## src/rtl/alu_sweep_seq.sv

```systemverilog
// alu_sweep_seq: operand/opcode sequencer for the 4-bit ALU datapath.
// On start it sweeps every (a, b) pair for each opcode enabled in sel_mask,
// one vector per cycle. Each result is captured LATENCY cycles later and
// folded into a rotating checksum and a vector count.
// Optional feature: define ALU_SWEEP_CHECK_EN to build an inline golden
// model that counts mismatches (err_cnt) and records the first failing
// vector (fail_vec). Without the macro both outputs are tied to 0.
module alu_sweep_seq #(
  parameter int LATENCY = 2
) (
  input  logic        clk,
  input  logic        rst,
  input  logic        start,
  input  logic [7:0]  sel_mask,
  input  logic [7:0]  result,
  output logic [3:0]  op_a,
  output logic [3:0]  op_b,
  output logic [2:0]  op_sel,
  output logic        busy,
  output logic        done,
  output logic [15:0] checksum,
  output logic [11:0] count,
  output logic [7:0]  err_cnt,
  output logic [10:0] fail_vec
);

  typedef enum logic [1:0] {IDLE, ISSUE, DRAIN, FINISH} state_t;

  state_t             state;
  logic [7:0]         mask;
  logic [2:0]         drain_cnt;
  logic [LATENCY-1:0] pipe_vld;

  logic [2:0] first_sel;
  logic       first_any;
  logic [2:0] next_sel;
  logic       next_any;
  logic       accept;

  assign accept = (state == IDLE) && start;

  // Lowest enabled opcode in the incoming mask, and the next enabled opcode above the current one.
  always_comb begin
    first_sel = '0;
    first_any = 1'b0;
    next_sel  = '0;
    next_any  = 1'b0;
    for (int i = 7; i >= 0; i--) begin
      if (sel_mask[i]) begin
        first_sel = 3'(i);
        first_any = 1'b1;
      end
      if (mask[i] && (i > int'(op_sel))) begin
        next_sel = 3'(i);
        next_any = 1'b1;
      end
    end
  end

  // Sweep FSM: walks opcode / a / b, waits out the pipeline, pulses done.
  always_ff @(posedge clk or posedge rst) begin
    if (rst) begin
      state     <= IDLE;
      mask      <= '0;
      op_a      <= '0;
      op_b      <= '0;
      op_sel    <= '0;
      busy      <= 1'b0;
      done      <= 1'b0;
      drain_cnt <= '0;
    end else begin
      case (state)
        IDLE: begin
          done <= 1'b0;
          if (start) begin
            mask <= sel_mask;
            if (first_any) begin
              state  <= ISSUE;
              busy   <= 1'b1;
              op_sel <= first_sel;
              op_a   <= '0;
              op_b   <= '0;
            end else begin
              // empty mask: nothing to issue, report completion next cycle
              state <= FINISH;
              done  <= 1'b1;
            end
          end
        end
        ISSUE: begin
          if (op_b != 4'hF) begin
            op_b <= op_b + 4'd1;
          end else if (op_a != 4'hF) begin
            op_a <= op_a + 4'd1;
            op_b <= '0;
          end else if (next_any) begin
            op_sel <= next_sel;
            op_a   <= '0;
            op_b   <= '0;
          end else begin
            state     <= DRAIN;
            op_sel    <= '0;
            op_a      <= '0;
            op_b      <= '0;
            drain_cnt <= '0;
          end
        end
        DRAIN: begin
          if (drain_cnt == 3'(LATENCY - 1)) begin
            state <= FINISH;
            busy  <= 1'b0;
            done  <= 1'b1;
          end else begin
            drain_cnt <= drain_cnt + 3'd1;
          end
        end
        default: begin
          done  <= 1'b0;
          state <= IDLE;
        end
      endcase
    end
  end

  // Head of the valid pipeline: a vector is live whenever we are in ISSUE.
  always_ff @(posedge clk or posedge rst) begin
    if (rst) pipe_vld[0] <= 1'b0;
    else     pipe_vld[0] <= (state == ISSUE);
  end

  generate
    for (genvar gi = 1; gi < LATENCY; gi++) begin : g_vld
      // Delay stage gi of the valid pipeline.
      always_ff @(posedge clk or posedge rst) begin
        if (rst) pipe_vld[gi] <= 1'b0;
        else     pipe_vld[gi] <= pipe_vld[gi-1];
      end
    end
  endgenerate

  // Fold each captured result into the signature; a new sweep clears it.
  always_ff @(posedge clk or posedge rst) begin
    if (rst) begin
      checksum <= '0;
      count    <= '0;
    end else if (accept) begin
      checksum <= '0;
      count    <= '0;
    end else if (pipe_vld[LATENCY-1]) begin
      checksum <= {checksum[14:0], checksum[15]} ^ {8'h00, result};
      count    <= count + 12'd1;
    end
  end

`ifdef ALU_SWEEP_CHECK_EN
  logic [10:0] pipe_tag [LATENCY];
  logic [2:0]  t_sel;
  logic [3:0]  t_a;
  logic [3:0]  t_b;
  logic [7:0]  expected;
  logic        mismatch;

  // Head of the tag pipeline: the vector currently on op_*.
  always_ff @(posedge clk or posedge rst) begin
    if (rst) pipe_tag[0] <= '0;
    else     pipe_tag[0] <= {op_sel, op_a, op_b};
  end

  generate
    for (genvar gi = 1; gi < LATENCY; gi++) begin : g_tag
      // Delay stage gi of the tag pipeline.
      always_ff @(posedge clk or posedge rst) begin
        if (rst) pipe_tag[gi] <= '0;
        else     pipe_tag[gi] <= pipe_tag[gi-1];
      end
    end
  endgenerate

  assign t_sel = pipe_tag[LATENCY-1][10:8];
  assign t_a   = pipe_tag[LATENCY-1][7:4];
  assign t_b   = pipe_tag[LATENCY-1][3:0];

  // Golden ALU result for the vector whose result is arriving now.
  always_comb begin
    expected = '0;
    case (t_sel)
      3'd0: expected = {4'h0, t_a} + {4'h0, t_b};
      3'd1: expected = {4'h0, t_a} - {4'h0, t_b};
      3'd2: expected = {4'h0, t_a & t_b};
      3'd3: expected = {4'h0, t_a | t_b};
      3'd4: expected = {4'h0, t_a ^ t_b};
      3'd5: expected = {~t_b, ~t_a};
      3'd6: expected = {4'h0, t_a} * {4'h0, t_b};
      default: expected = (t_b == 4'h0) ? 8'h00 : ({4'h0, t_a} / {4'h0, t_b});
    endcase
  end

  assign mismatch = pipe_vld[LATENCY-1] && (result != expected);

  // Saturating mismatch counter; the first mismatch of a sweep is latched
  // while err_cnt is still zero (it never returns to zero mid-sweep).
  always_ff @(posedge clk or posedge rst) begin
    if (rst) begin
      err_cnt  <= '0;
      fail_vec <= '0;
    end else if (accept) begin
      err_cnt  <= '0;
      fail_vec <= '0;
    end else if (mismatch) begin
      if (err_cnt != 8'hFF) err_cnt <= err_cnt + 8'd1;
      if (err_cnt == 8'h00) fail_vec <= pipe_tag[LATENCY-1];
    end
  end
`else
  assign err_cnt  = '0;
  assign fail_vec = '0;
`endif

endmodule

```

## config.mk

```make
export PLATFORM = ihp-sg13g2
export DESIGN_NAME = alu_sweep_seq
export DESIGN_NICKNAME = d
export VERILOG_FILES = /design/src/rtl/alu_sweep_seq.sv
export SDC_FILE = /design/constraint.sdc
export NUM_CORES = 1
export LEC_CHECK = 0
export CAP_MARGIN = 25
export CORE_MARGIN = 35
export CORE_UTILIZATION = 40
export CTS_CLUSTER_SIZE = 7
export DETAILED_ROUTE_END_ITERATION = 6
export DONT_BUFFER_PORTS = 1
export GPL_ROUTABILITY_DRIVEN = 0
export HOLD_SLACK_MARGIN = 0.06
export PLACE_DENSITY_LB_ADDON = 0.12
export RECOVER_POWER = 50
export SLEW_MARGIN = 20
export SYNTH_ARGS = -nofsm -noshare
export SYNTH_HDL_FRONTEND = slang
export SYNTH_SLANG_ARGS = --single-unit
```

## constraint.sdc

```tcl
create_clock -name clk -period 2.1 [get_ports clk]
set_clock_uncertainty 0.05 [all_clocks]
set_input_delay 0.42 -clock clk [delete_from_list [all_inputs] [get_ports clk]]
set_output_delay 0.42 -clock clk [all_outputs]
set_load 0.005 [all_outputs]
```

## Word-level counts from Yosys, hierarchy flattened

Index checks and enable logic that the tools add are counted.

- $add $sub $neg: 4
- Order comparisons: 7
- Eq/ne operators: 12
- Multiplexer cells: 67
- Bitwise operators: 2
- Reduce and logical (&&, ||, !) cells: 21

Operators by type and width:

| cell | number |
|---|---|
| 3-bit two-way mux | 24 |
| 16-bit two-way mux | 2 |
| 12-bit two-way mux | 2 |
| 1-bit two-way mux | 21 |
| 4-bit two-way mux | 5 |
| 4-bit case mux with 2 select lines | 2 |
| 16-bit by 8-bit XOR with 16-bit output | 1 |
| 5-bit AND reduction | 3 |
| 2-bit != test, second input constant | 7 |
| 12-bit by 1-bit adder with 12-bit output, second input constant | 1 |
| 3-bit > comparator, first input constant | 4 |
| 2-bit two-way mux | 6 |
| 3-bit case mux with 2 select lines | 2 |
| 4-bit by 1-bit adder with 4-bit output, second input constant | 2 |
| 1-bit logical AND | 8 |
| 4-bit != test, second input constant | 2 |
| 4-bit AND reduction | 2 |
| 2-bit nonzero test | 4 |
| 2-bit by 3-bit > comparator with 1-bit output, first input constant | 2 |
| 2-bit case mux with 3 select lines | 1 |
| 2-bit AND reduction | 2 |
| 3-bit by 1-bit adder with 3-bit output, second input constant | 1 |
| 3-bit by 1-bit equality test with 1-bit output, second input constant | 1 |
| 1-bit by 3-bit > comparator with 1-bit output, first input constant | 1 |
| 7 further kinds | 7 |

- Register bits: 56
- Bits of input ports: 19
- Output and inout port bits: 60
- Logic and storage cells: 125

## Logic depth before layout (Yosys ltp)

Gate-level depths: netlist of run 1.

- Depth after elaboration: 13
- Mapped depth: 7

## Least setup slack after synthesis of run 1

OpenSTA, ideal clock, no wires.

- Kind: input -> register
- From: input port sel_mask[4]
- To: register op_b[3]
- Data arrival time: 1.172 ns
- Data required time: 1.933 ns
- Slack: 0.762 ns
- Stages: 5
- Cells stage by stage: nor4_1 a21oi_1 o21ai_1 a21o_1 a21o_1

- Longest elaborated chain between the ends: 7

Ends and longest elaborated chain:

| element | RTL line | source |
|---|---|---|
| start: declaration | 14 | `input logic [7:0] sel_mask,` |
| 1-bit two-way mux (5 in series) | 49 | `if (sel_mask[i]) begin` |
| 2-bit != test (no line) | n/a |  |
| 3-bit AND reduction (no line) | n/a |  |
| end signal: assignment | 92 | `op_b <= op_b + 4'd1;` |
| end: declaration | 17 | `output logic [3:0] op_b,` |

No other way between the ends.
A chain may end at the register's enable or synchronous reset.

## Final worst setup path of run 1

- From: register op_sel[2]
- To: register drain_cnt[1]

- Longest elaborated chain between the ends: 11

Ends and longest elaborated chain:

| element | RTL line | source |
|---|---|---|
| start: declaration | 18 | `output logic [2:0] op_sel,` |
| start signal: assignment | 80 | `op_sel <= first_sel;` |
| start signal: assignment | 97 | `op_sel <= next_sel;` |
| 3-bit > comparator | 53 | `if (mask[i] && (i > int'(op_sel))) begin` |
| 1-bit logical AND | 53 |  |
| 1-bit two-way mux (6 in series) | 53 |  |
| 1-bit two-way mux * | 53 |  |
| 2-bit != test (no line) * | n/a |  |
| 5-bit AND reduction (no line) * | n/a |  |
| end signal: assignment | 114 | `drain_cnt <= drain_cnt + 3'd1;` |
| end: declaration | 31 | `logic [2:0] drain_cnt;` |

Every way passes the cells marked *; elsewhere a longest branch is shown, timed or not.

==> run_results.csv, run 1 <==
group,metric,value,unit
clock_network,htreeDepth,3,
detailed_routing,wl_per_cell,32.5,microns
floorplan,die_x,184,microns
critical_path,critPathCaptureType,"flop",
floorplan,dieArea,33700,sq um
timing,tns,0,ps
detailed_routing,num_vias,2118,
power,p_sw,0.790,mW
power,p_seq_share,68.8,%
grt,grt_pass1_wl,16.0,mm
timing,grt_setup_unrepaired,"no",
final_layout,diodes,0,
detailed_routing,dr.pass1.iters,4,
timing,setup_viol,0,
power,leakagePower,464,nW
floorplan,io_pins,79,
critical_path,crit_slowest_cell,"nor4_1",
critical_path,cp_num_buf_inv,2,
run,maxCapViolCount,0,
critical_path,cp_top_family,"simple AND/OR/NAND/NOR gates",
placement,portBuffers,0,
floorplan,start_util,41.6,%
detailed_routing,drc_errors,0,
grt,grt_remaining_overflow,0,
yosys,syn_area,5160,sq um
clock_network,cts_setup_buffers,0,
clock_network,cts_buffers,9,
floorplan,tap_cells,0,
timing,fin_crit,1460,ps
timing,hold_viol_final,0,
grt,grt_use_total,4.31,%
grt,grt_max_degree,13,
critical_path,worstPathCellList,"buf_1, inv_1, nor2_1, o21ai_1, nor4_1, o21ai_1",
yosys,synth.area.top_cells,"dfrbpq_1 (52%), nor2_1 (6.5%), a21oi_1 (4.2%)",
power,internal_power,2.35,mW
timing,worst_slew_pin_slew,389,ps
critical_path,crit_arrival,1510,ps
clock_network,clk_latency,230,ps
timing,slew_headroom,84.5,%
timing,fmax,0.687,GHz
yosys,syn_avg_cell_area,16.4,sq um
critical_path,critPathKind,"reg2reg",
yosys,synth_top_cell_by_area,"dfrbpq_1",
critical_path,critPathMostFrequentCell,"o21ai_1",
final_layout,syn_to_final_growth,3.76,%
yosys,synth_cell_type_count,29,
clock_network,cts_sinks,55,
critical_path,critPathRequiredTime,2150,ps
critical_path,cp-start-kind,"flop",
clock_network,cts_tree,"built",
final_layout,drive_gt1_share,3.57,%
floorplan,rows,29,
power,pwr-share-comb,18.9,%
yosys,synthCells,314,
floorplan,core-area,12400,sq um
timing,drv_fanout,0,
yosys,synth_seq_cells,55,
critical_path,slowest_delay,370,ps
power,clkPwrFrac,12.3,%
clock_network,ctsHoldBuffers,0,
final_layout,nets,356,
yosys,synth_ff_type,"dfrbpq_1",
power,power,3.14,mW
power,powerDensity,587,nW/um^2
detailed_routing,first_iter_violations,82,
power,sw_frac_of_total,25.1,%
hold_path,min_path_type,"reg2reg",
yosys,synth.top_cell.area_share,52.2,%
run_status,status,"completed",
grt,antenna_found_initial,0,
placement,dp_hpwl,8.89,mm
detailed_routing,viasPerCell,6.30,
critical_path,worstPathMaxFanout,8,
detailed_routing,wirelength,10.9,mm
clock_network,clk_pin_slew,50,ps
timing,min_period_over_period,69.3,%
timing,maxSlewViolCount,0,
grt,grt_pass1_vias,2172,
clock_network,cts_resized,0,
final_layout,fin_util,43.1,%
yosys,synth_seq_area_share,52.2,%
yosys,yosysWarningCount,1,
clock_network,cts_root_buf,"buf_4",
power,vdd_drop_max,5940,uV
detailed_routing,ant_nets,0,
floorplan,die_y,184,microns
clock_network,max-clock-path-buffers,2,
[cell families (layout without fill, tap and decap cells)]
| family | count (synthesis) | after routing | share of synthesized area (%) |
|---|---|---|---|
| simple gates | 123 | 123 | 20.0 |
| buf+inv | 40 | 44 | 5.76 |
| flops | 55 | 55 | 52.2 |
| mux | 8 | 8 | 2.81 |
| xor+xnor | 23 | 23 | 6.47 |
| other cells | 1 | 19 | 0.141 |
| compound gates | 64 | 64 | 12.7 |
[area by class of cell]
type	count	area (sq um)
fillers	747	7060
inverters	11	59.9
multi-input cells	218	2160
clock inverters	1	5.44
flip-flops and latches	55	2690
repair buffers	23	169
clock buffers	9	131
tie cells	19	138
[power groups by stage]
stage	Clock (mW)	Combinational, mW	Sequential (mW)
2_1_floorplan	0	0.473	2.10
3_5_place_dp	0	0.591	2.22
3_3_place_gp	0	0.587	2.22
6_report	0.386	0.593	2.16
5_1_grt	0.440	0.673	2.23
4_1_cts	0.407	0.596	2.20
[cell usage in the layout (no fill, tap or decap), drive strengths merged]
master,synthesis,routed
nand2b,4,4
nor2,48,48
nand2,21,21
a221oi,9,9
mux2,8,8
buf,29,32
xnor2,13,13
or3,1,1
a22oi,3,3
or2,2,2
a21o,5,5
xor2,10,10
dfrbpq,55,55
nand3b,1,1
nor4,4,4
and2,5,5
a21oi,24,24
nor3,7,7
nand4,6,6
o21ai,23,23
inv,11,12
tielo,1,19
nand3,9,9
nor2b,15,15
[per-layer routing]
layer | GRT usage, % | wire [microns] | up-vias
Metal5 | 0 | 0 | -
Metal4 | 0 | 235 | 0
Metal3 | 7.60 | 5310 | 44
Metal2 | 9.85 | 5360 | 953
Metal1 | - | - | 1121
[worst register-to-register path, stage by stage (launching register included)]
cell and delay [ps]:
dfrbpq_1 190, buf_1 180, inv_1 130, nor2_1 110, o21ai_1 160, nor4_1 370
o21ai_1 140
[stage by stage]
| stage | cell area (sq um) | setup WS [ps] | instances | hold WS [ps] |
|---|---|---|---|---|
| 2_1_floorplan | 5290 | 459 | 332 | 134 |
| 3_3_place_gp | 5220 | 577 | 326 | 134 |
| 3_5_place_dp | 5220 | 584 | 326 | 134 |
| 4_1_cts | 5360 | 664 | 336 | 149 |
| 5_1_grt | 5360 | 568 | 336 | 152 |
| 6_report | 5360 | 644 | 336 | 149 |
[Yosys cell counts (all sizes together), types with 3 or more instances]
cell,n
a21o,5
nand2b,4
nand2,21
o21ai,23
a22oi,3
nor3,7
nand3,9
xnor2,13
nand4,6
dfrbpq,55
a221oi,9
buf,29
mux2,8
xor2,10
a21oi,24
inv,11
nor2b,15
nor2,48
nor4,4
and2,5
[worst paths after layout]
| path | from | cells after the start | to | slack [ps] |
|---|---|---|---|---|
| worst min-delay path | pipe_vld[0]$_DFF_PP0_ | 0 | pipe_vld[1]$_DFF_PP0_ | 150 |
| worst max register to register | op_sel[2]$_DFFE_PP0P_ | 6 | drain_cnt[1]$_DFFE_PP0P_ | 640 |
| worst min register to register | pipe_vld[0]$_DFF_PP0_ | 0 | pipe_vld[1]$_DFF_PP0_ | 150 |
| max in group asynchronous | rst | 3 | mask[3]$_DFFE_PP0P_ | 1070 |
| min in group asynchronous | rst | 1 | op_a[3]$_DFFE_PP0P_ | 390 |
| worst max-delay path | op_sel[2]$_DFFE_PP0P_ | 6 | drain_cnt[1]$_DFFE_PP0P_ | 640 |
[state kept, by name (all words and copies together), names as in the netlist]
name       count
drain_cnt      3
busy           1
done           1
op_sel         3
pipe_vld       2
count         12
op_b           4
op_a           4
mask           7
state          2
checksum      16
Power figures use the tool's default switching activity.
==> run 2, diff against run 1 <==
==> constraint.sdc (replaced) <==
create_clock -name clk -period 1.21 [get_ports clk]
set_clock_uncertainty 0.05 [all_clocks]
set_input_delay 0.242 -clock clk [delete_from_list [all_inputs] [get_ports clk]]
set_output_delay 0.242 -clock clk [all_outputs]
set_load 0.005 [all_outputs]
==> run_results.csv, run 2 (same netlist as run 1, synthesis figures left out) <==
group,metric,value,unit
timing,hold_viol_final,0,
final_layout,final_cell_area,5680,sq um
final_layout,largest_reg_flops,16,
timing,worst_slew_pin_slew,271,ps
final_layout,layout_commonest_cell,"dfrbpq_1",
timing,setup_viol,0,
clock_network,cts_sinks,55,
grt,metal4_usage,0,%
clock_network,cts_tree,"built",
final_layout,ff_latch_area,2690,sq um
floorplan,start_util,41.6,%
power,sw_frac_of_total,25.2,%
grt,grt_remaining_overflow,0,
final_layout,num-fill-cells,728,
timing,fmax,0.901,GHz
final_layout,multi_input_area,2170,sq um
critical_path,worstPathCellList,"inv_1, nor2_1, o21ai_1, buf_1, nor4_1, o21ai_1",
final_layout,layout_common_cells,"dfrbpq_1 (55), buf_1 (54), nor2_1 (45)",
power,power,5.59,mW
detailed_routing,first_iter_violations,109,
hold_path,min_path_type,"in2reg",
critical_path,cp_top_family,"flip-flops",
final_layout,stdcell_count,373,
clock_network,max-clock-path-buffers,2,
clock_network,clk_latency,230,ps
critical_path,worstPathMaxFanout,8,
clock_network,clk_pin_slew,50,ps
grt,use_metal3,7.41,%
final_layout,diodes,0,
final_layout,syn_to_final_growth,10.1,%
power,powerDensity,983,nW/um^2
detailed_routing,drc_errors,0,
run_status,status,"completed",
power,p_sw,1.41,mW
floorplan,core-area,12400,sq um
detailed_routing,ant_nets,0,
clock_network,cts_buffers,9,
critical_path,critPathKind,"reg2reg",
grt,grt_pass1_wl,16.5,mm
floorplan,io_pins,79,
timing,grt_setup_unrepaired,"no",
detailed_routing,wl_per_cell,30.1,microns
grt,grt_pass1_vias,2287,
floorplan,die_x,184,microns
critical_path,critPathCaptureType,"flop",
detailed_routing,viasPerCell,5.91,
power,leakagePower,449,nW
floorplan,die_y,184,microns
final_layout,top_regs,"checksum (16), count (12), mask (7)",
power,internal_power,4.18,mW
critical_path,cp_num_buf_inv,2,
detailed_routing,num_vias,2205,
power,clkPwrFrac,11.8,%
critical_path,crit_arrival,1170,ps
timing,slew_headroom,89.2,%
critical_path,cp-start-kind,"flop",
power,pwr-share-comb,22.1,%
run,maxCapViolCount,0,
clock_network,cts_root_buf,"buf_4",
detailed_routing,wirelength,11.2,mm
power,vdd_drop_max,7770,uV
timing,drv_fanout,0,
critical_path,crit_slowest_cell,"dfrbpq_1",
timing,fin_crit,1110,ps
grt,grt_max_degree,9,
final_layout,nets,393,
clock_network,htreeDepth,3,
timing,maxSlewViolCount,0,
placement,portBuffers,0,
final_layout,largest_register,"checksum",
floorplan,tap_cells,0,
final_layout,fin_util,45.7,%
placement,placedCellCount,359,
placement,place_area,5480,sq um
grt,antenna_found_initial,0,
floorplan,rows,29,
critical_path,critPathMostFrequentCell,"o21ai_1",
placement,dp_hpwl,9.27,mm
timing,min_period_over_period,91.7,%
floorplan,dieArea,33700,sq um
detailed_routing,dr.pass1.iters,4,
critical_path,slowest_delay,270,ps
final_layout,drive_gt1_share,4.56,%
grt,grt_busiest_layer,"Metal2",
power,p_seq_share,66.1,%
critical_path,critPathRequiredTime,1270,ps
grt,grt_util_metal2,10.6,%
grt,grt_use_total,4.43,%
clock_network,cts_setup_buffers,0,
run 2: final cells by class:
class / count / area share, %
Tie cell: 19 / 2.43
Clock inverter: 1 / 0.0958
Sequential cell: 55 / 47.4
Timing Repair Buffer: 60 / 8.46
Multi-Input combinational cell: 218 / 38.2
Inverter: 11 / 1.05
Clock buffer: 9 / 2.30
run 2: through the flow:
stage	TNS (ps)	setup WS, ps	hold slack, ps
2_1_floorplan	0	49.7	134
3_5_place_dp	-139	-46.4	137
3_3_place_gp	-43.3	-14.9	134
6_report	0	101	82.9
5_1_grt	0	8.88	60.9
4_1_cts	0	36.1	64.2
run 2: what timing repair did:
action / in CTS / in global routing
setup endpoints to repair: 0 / 5
hold buffers: 1 / 3
endpoints found under the hold margin: 8 / 3
gates resized for setup: 0 / 3
run 2: path summary, 6_finish.rpt:
check,start,endpoint,slack (ps),cells after the start
setup / recovery,op_sel[2]$_DFFE_PP0P_,state[0]$_DFFE_PP0P_,100,6
hold / removal,sel_mask[4],mask[4]$_DFFE_PP0P_,80,1
setup reg to reg,op_sel[2]$_DFFE_PP0P_,state[0]$_DFFE_PP0P_,100,6
hold reg to reg,pipe_vld[0]$_DFF_PP0_,pipe_vld[1]$_DFF_PP0_,150,0
max in group asynchronous,rst,checksum[7]$_DFFE_PP0P_,360,3
min in group asynchronous,rst,done$_DFFE_PP0P_,230,1
run 2: power by group through the flow:
stage	combinational (mW)	clock [mW]	sequential (mW)
finish	1.23	0.659	3.69
floorplan	0.821	0	3.65
global route	1.40	0.748	3.79
detailed placement	1.23	0	3.77
global placement	1.22	0	3.77
CTS	1.24	0.695	3.74
run 2: layer usage:
metal   vias to the layer above  routed length (microns)
Metal1                     1196                        -
Metal2                      982                     5950
Metal3                       27                     5130
Metal4                        0                      168
Metal5                        -                        0
==> run 3, diff against run 2 <==
--- a/config.mk
+++ b/config.mk
@@ -5,6 +5,7 @@
 export SDC_FILE = /design/constraint.sdc
 export NUM_CORES = 1
 export LEC_CHECK = 0
+export ABC_AREA = 1
 export CAP_MARGIN = 25
 export CORE_MARGIN = 35
 export CORE_UTILIZATION = 40
@@ -12,7 +13,7 @@
 export DETAILED_ROUTE_END_ITERATION = 6
 export DONT_BUFFER_PORTS = 1
 export GPL_ROUTABILITY_DRIVEN = 0
-export HOLD_SLACK_MARGIN = 0.06
+export HOLD_SLACK_MARGIN = 0.05
 export PLACE_DENSITY_LB_ADDON = 0.12
 export RECOVER_POWER = 50
 export SLEW_MARGIN = 20
==> run_results.csv, run 3 <==
group,metric,value,unit
run_status,status,"completed",
yosys,synth_ff_type,"dfrbpq_1",
floorplan,tap_cells,0,
final_layout,stdcell_count,398,
clock_network,max-clock-path-buffers,2,
yosys,synthTopCellsByCount,"nand2_1 (67), dfrbpq_1 (55), inv_1 (44)",
grt,grt_use_total,4.29,%
final_layout,drive_gt1_share,6.03,%
grt,grt_pass1_vias,2240,
floorplan,core-area,11800,sq um
critical_path,worstPathMaxFanout,5,
floorplan,die_x,182,microns
detailed_routing,first_iter_violations,70,
hold_path,hp-start,"sel_mask[5]",
yosys,synth_xor_area_share,2.90,%
critical_path,cp-start-kind,"flop",
grt,grt_remaining_overflow,0,
clock_network,clk_pin_slew,50,ps
final_layout,nets,418,
final_layout,layout_commonest_cell,"nand2_1",
floorplan,dieArea,33100,sq um
grt,grt_max_degree,9,
floorplan,die_y,182,microns
power,powerDensity,1130,nW/um^2
detailed_routing,wl_per_cell,26.0,microns
power,vdd_drop_max,11800,uV
yosys,synth_seq_area_share,53.9,%
placement,place_area,5310,sq um
critical_path,critPathCaptureType,"flop",
clock_network,cts_tree,"built",
floorplan,start_util,42.4,%
critical_path,critPathRequiredTime,1280,ps
final_layout,syn_to_final_growth,9.83,%
final_layout,largest_register,"checksum",
clock_network,cts_root_buf,"buf_4",
yosys,synth_comb_area_leader,"simple AND/OR/NAND/NOR gates",
floorplan,rows,28,
final_layout,top_regs,"checksum (16), count (12), mask (7)",
timing,worst_slack,90.0,ps
critical_path,crit_arrival,1190,ps
detailed_routing,drc_errors,0,
yosys,synth_cell_type_count,21,
yosys,synth_seq_cells,55,
yosys,syn_area,5000,sq um
power,leakagePower,407,nW
final_layout,diodes,0,
clock_network,clk_latency,230,ps
final_layout,largest_reg_flops,16,
yosys,synth_compound_area_share,10.0,%
final_layout,fin_util,46.6,%
timing,fmax,0.893,GHz
yosys,synth_top_cell_by_area,"dfrbpq_1",
yosys,yosysMostFrequentCell,"nand2_1",
yosys,yosys.area_share.simple,23.6,%
clock_network,cts_buffers,9,
critical_path,reg2reg_from,"count[1]$_DFFE_PP0P_",
timing,worst_slew_pin_slew,233,ps
detailed_routing,ant_nets,0,
detailed_routing,num_vias,2176,
detailed_routing,dr.pass1.iters,4,
timing,hold-worst-slack,77.4,ps
critical_path,critPathKind,"reg2reg",
placement,portBuffers,0,
grt,grt_pass1_wl,15.8,mm
timing,tns,0,ps
grt,antenna_found_initial,0,
placement,dpl_worst_slack,33.6,ps
yosys,synth.mux.area_fraction,0.363,%
critical_path,r2r_cells,8,
floorplan,io_pins,79,
critical_path,r2r_end,"count[11]$_DFFE_PP0P_",
power,power,6.20,mW
clock_network,cts_sinks,55,
yosys,synth.area.top_cells,"dfrbpq_1 (54%), nand2_1 (9.7%), o21ai_1 (5.6%)",
placement,dp_hpwl,8.70,mm
hold_path,min_path_cells,2,
final_layout,layout_common_cells,"nand2_1 (66), dfrbpq_1 (52), buf_1 (51)",
hold_path,min_path_type,"in2reg",
timing,fin_crit,1120,ps
detailed_routing,viasPerCell,5.47,
clock_network,ctsHoldBuffers,0,
yosys,yosysWarningCount,1,
final_layout,final_cell_area,5490,sq um
run,maxCapViolCount,0,
timing,slew_headroom,90.7,%
yosys,synthCells,341,
timing,grt_setup_unrepaired,"yes",
timing,hold_viol_final,0,
yosys,syn_avg_cell_area,14.7,sq um
yosys,synth.top_cell.area_share,53.9,%
clock_network,htreeDepth,3,
critical_path,r2r_slack,90,ps
timing,maxSlewViolCount,0,
timing,min_period_over_period,92.6,%
hold_path,whs_endpoint,"mask[5]$_DFFE_PP0P_",
placement,placedCellCount,381,
timing,setup_viol,0,
timing,drv_fanout,0,
detailed_routing,wirelength,10.4,mm
run 3: cell count changes after synthesis, sizes merged, moves of 4 or more:
| cell | change |
|---|---|
| o21ai | +8 |
| nand4 | -5 |
| nor2b | -6 |
| nor4 | -4 |
| a221oi | -9 |
| xor2 | -10 |
| mux2 | -7 |
| nor2 | -16 |
| nand2 | +46 |
| inv | +33 |
| nand3 | +13 |
| a21o | -5 |
run 3: area by class of cell:
cell class | count | area (sq um)
clock buffer | 9 | 131
clock inverter | 1 | 5.44
fill | 737 | 6290
inverter | 44 | 240
multi-input combinational | 214 | 1860
sequential | 55 | 2700
tie | 19 | 138
timing repair buffer | 56 | 421
run 3: repair_timing:
action	4_1_cts	5_1_grt
endpoints found under the hold margin	0	0
setup endpoints to repair	0	10
gates resized for setup	0	8
setup buffers	0	7
run 3: routing by layer:
metal	share of wire, %	wire [microns]	global-route usage [%]
Metal3	51	5310	8.00
Metal4	0.64	66	0
Metal2	48	4990	9.23
Metal5	0	0	0
run 3: worst max path at each step:
stage                       endpoint                   from  depth (start not counted)
6_report       count[11]$_DFFE_PP0P_   count[1]$_DFFE_PP0P_                          8
3_3_place_gp     op_a[1]$_DFFE_PP0P_            sel_mask[4]                         10
4_1_cts        count[11]$_DFFE_PP0P_  pipe_vld[1]$_DFF_PP0_                          8
2_1_floorplan  op_sel[2]$_DFFE_PP0P_            sel_mask[4]                         10
3_5_place_dp     op_a[2]$_DFFE_PP0P_            sel_mask[4]                         10
5_1_grt        count[11]$_DFFE_PP0P_   count[1]$_DFFE_PP0P_                          8
run 3: cell families (layout without fill, tap and decap cells):
family	Yosys count	after routing
multiplexers	1	1
AO/OA/AOI/OAI	55	55
AND/OR/NAND/NOR	148	148
XOR/XNOR	10	10
other	1	19
buffers and inverters	71	110
flip-flops	55	55
run 3: power breakdown:
part	switching [mW]	internal, mW	total, mW
registers	0.366	3.47	3.84
logic	1.01	0.693	1.70
clock network	0.380	0.277	0.657
total	1.76	4.44	6.20
run 3: critical path: stages, from the launching register on:
cell	delay, ps
dfrbpq_1	190
nand3_1	120
nor2b_2	90
nand3b_1	140
nor2b_2	110
nand3_1	140
nand2_1	60
nand2_1	50
nor2_1	60
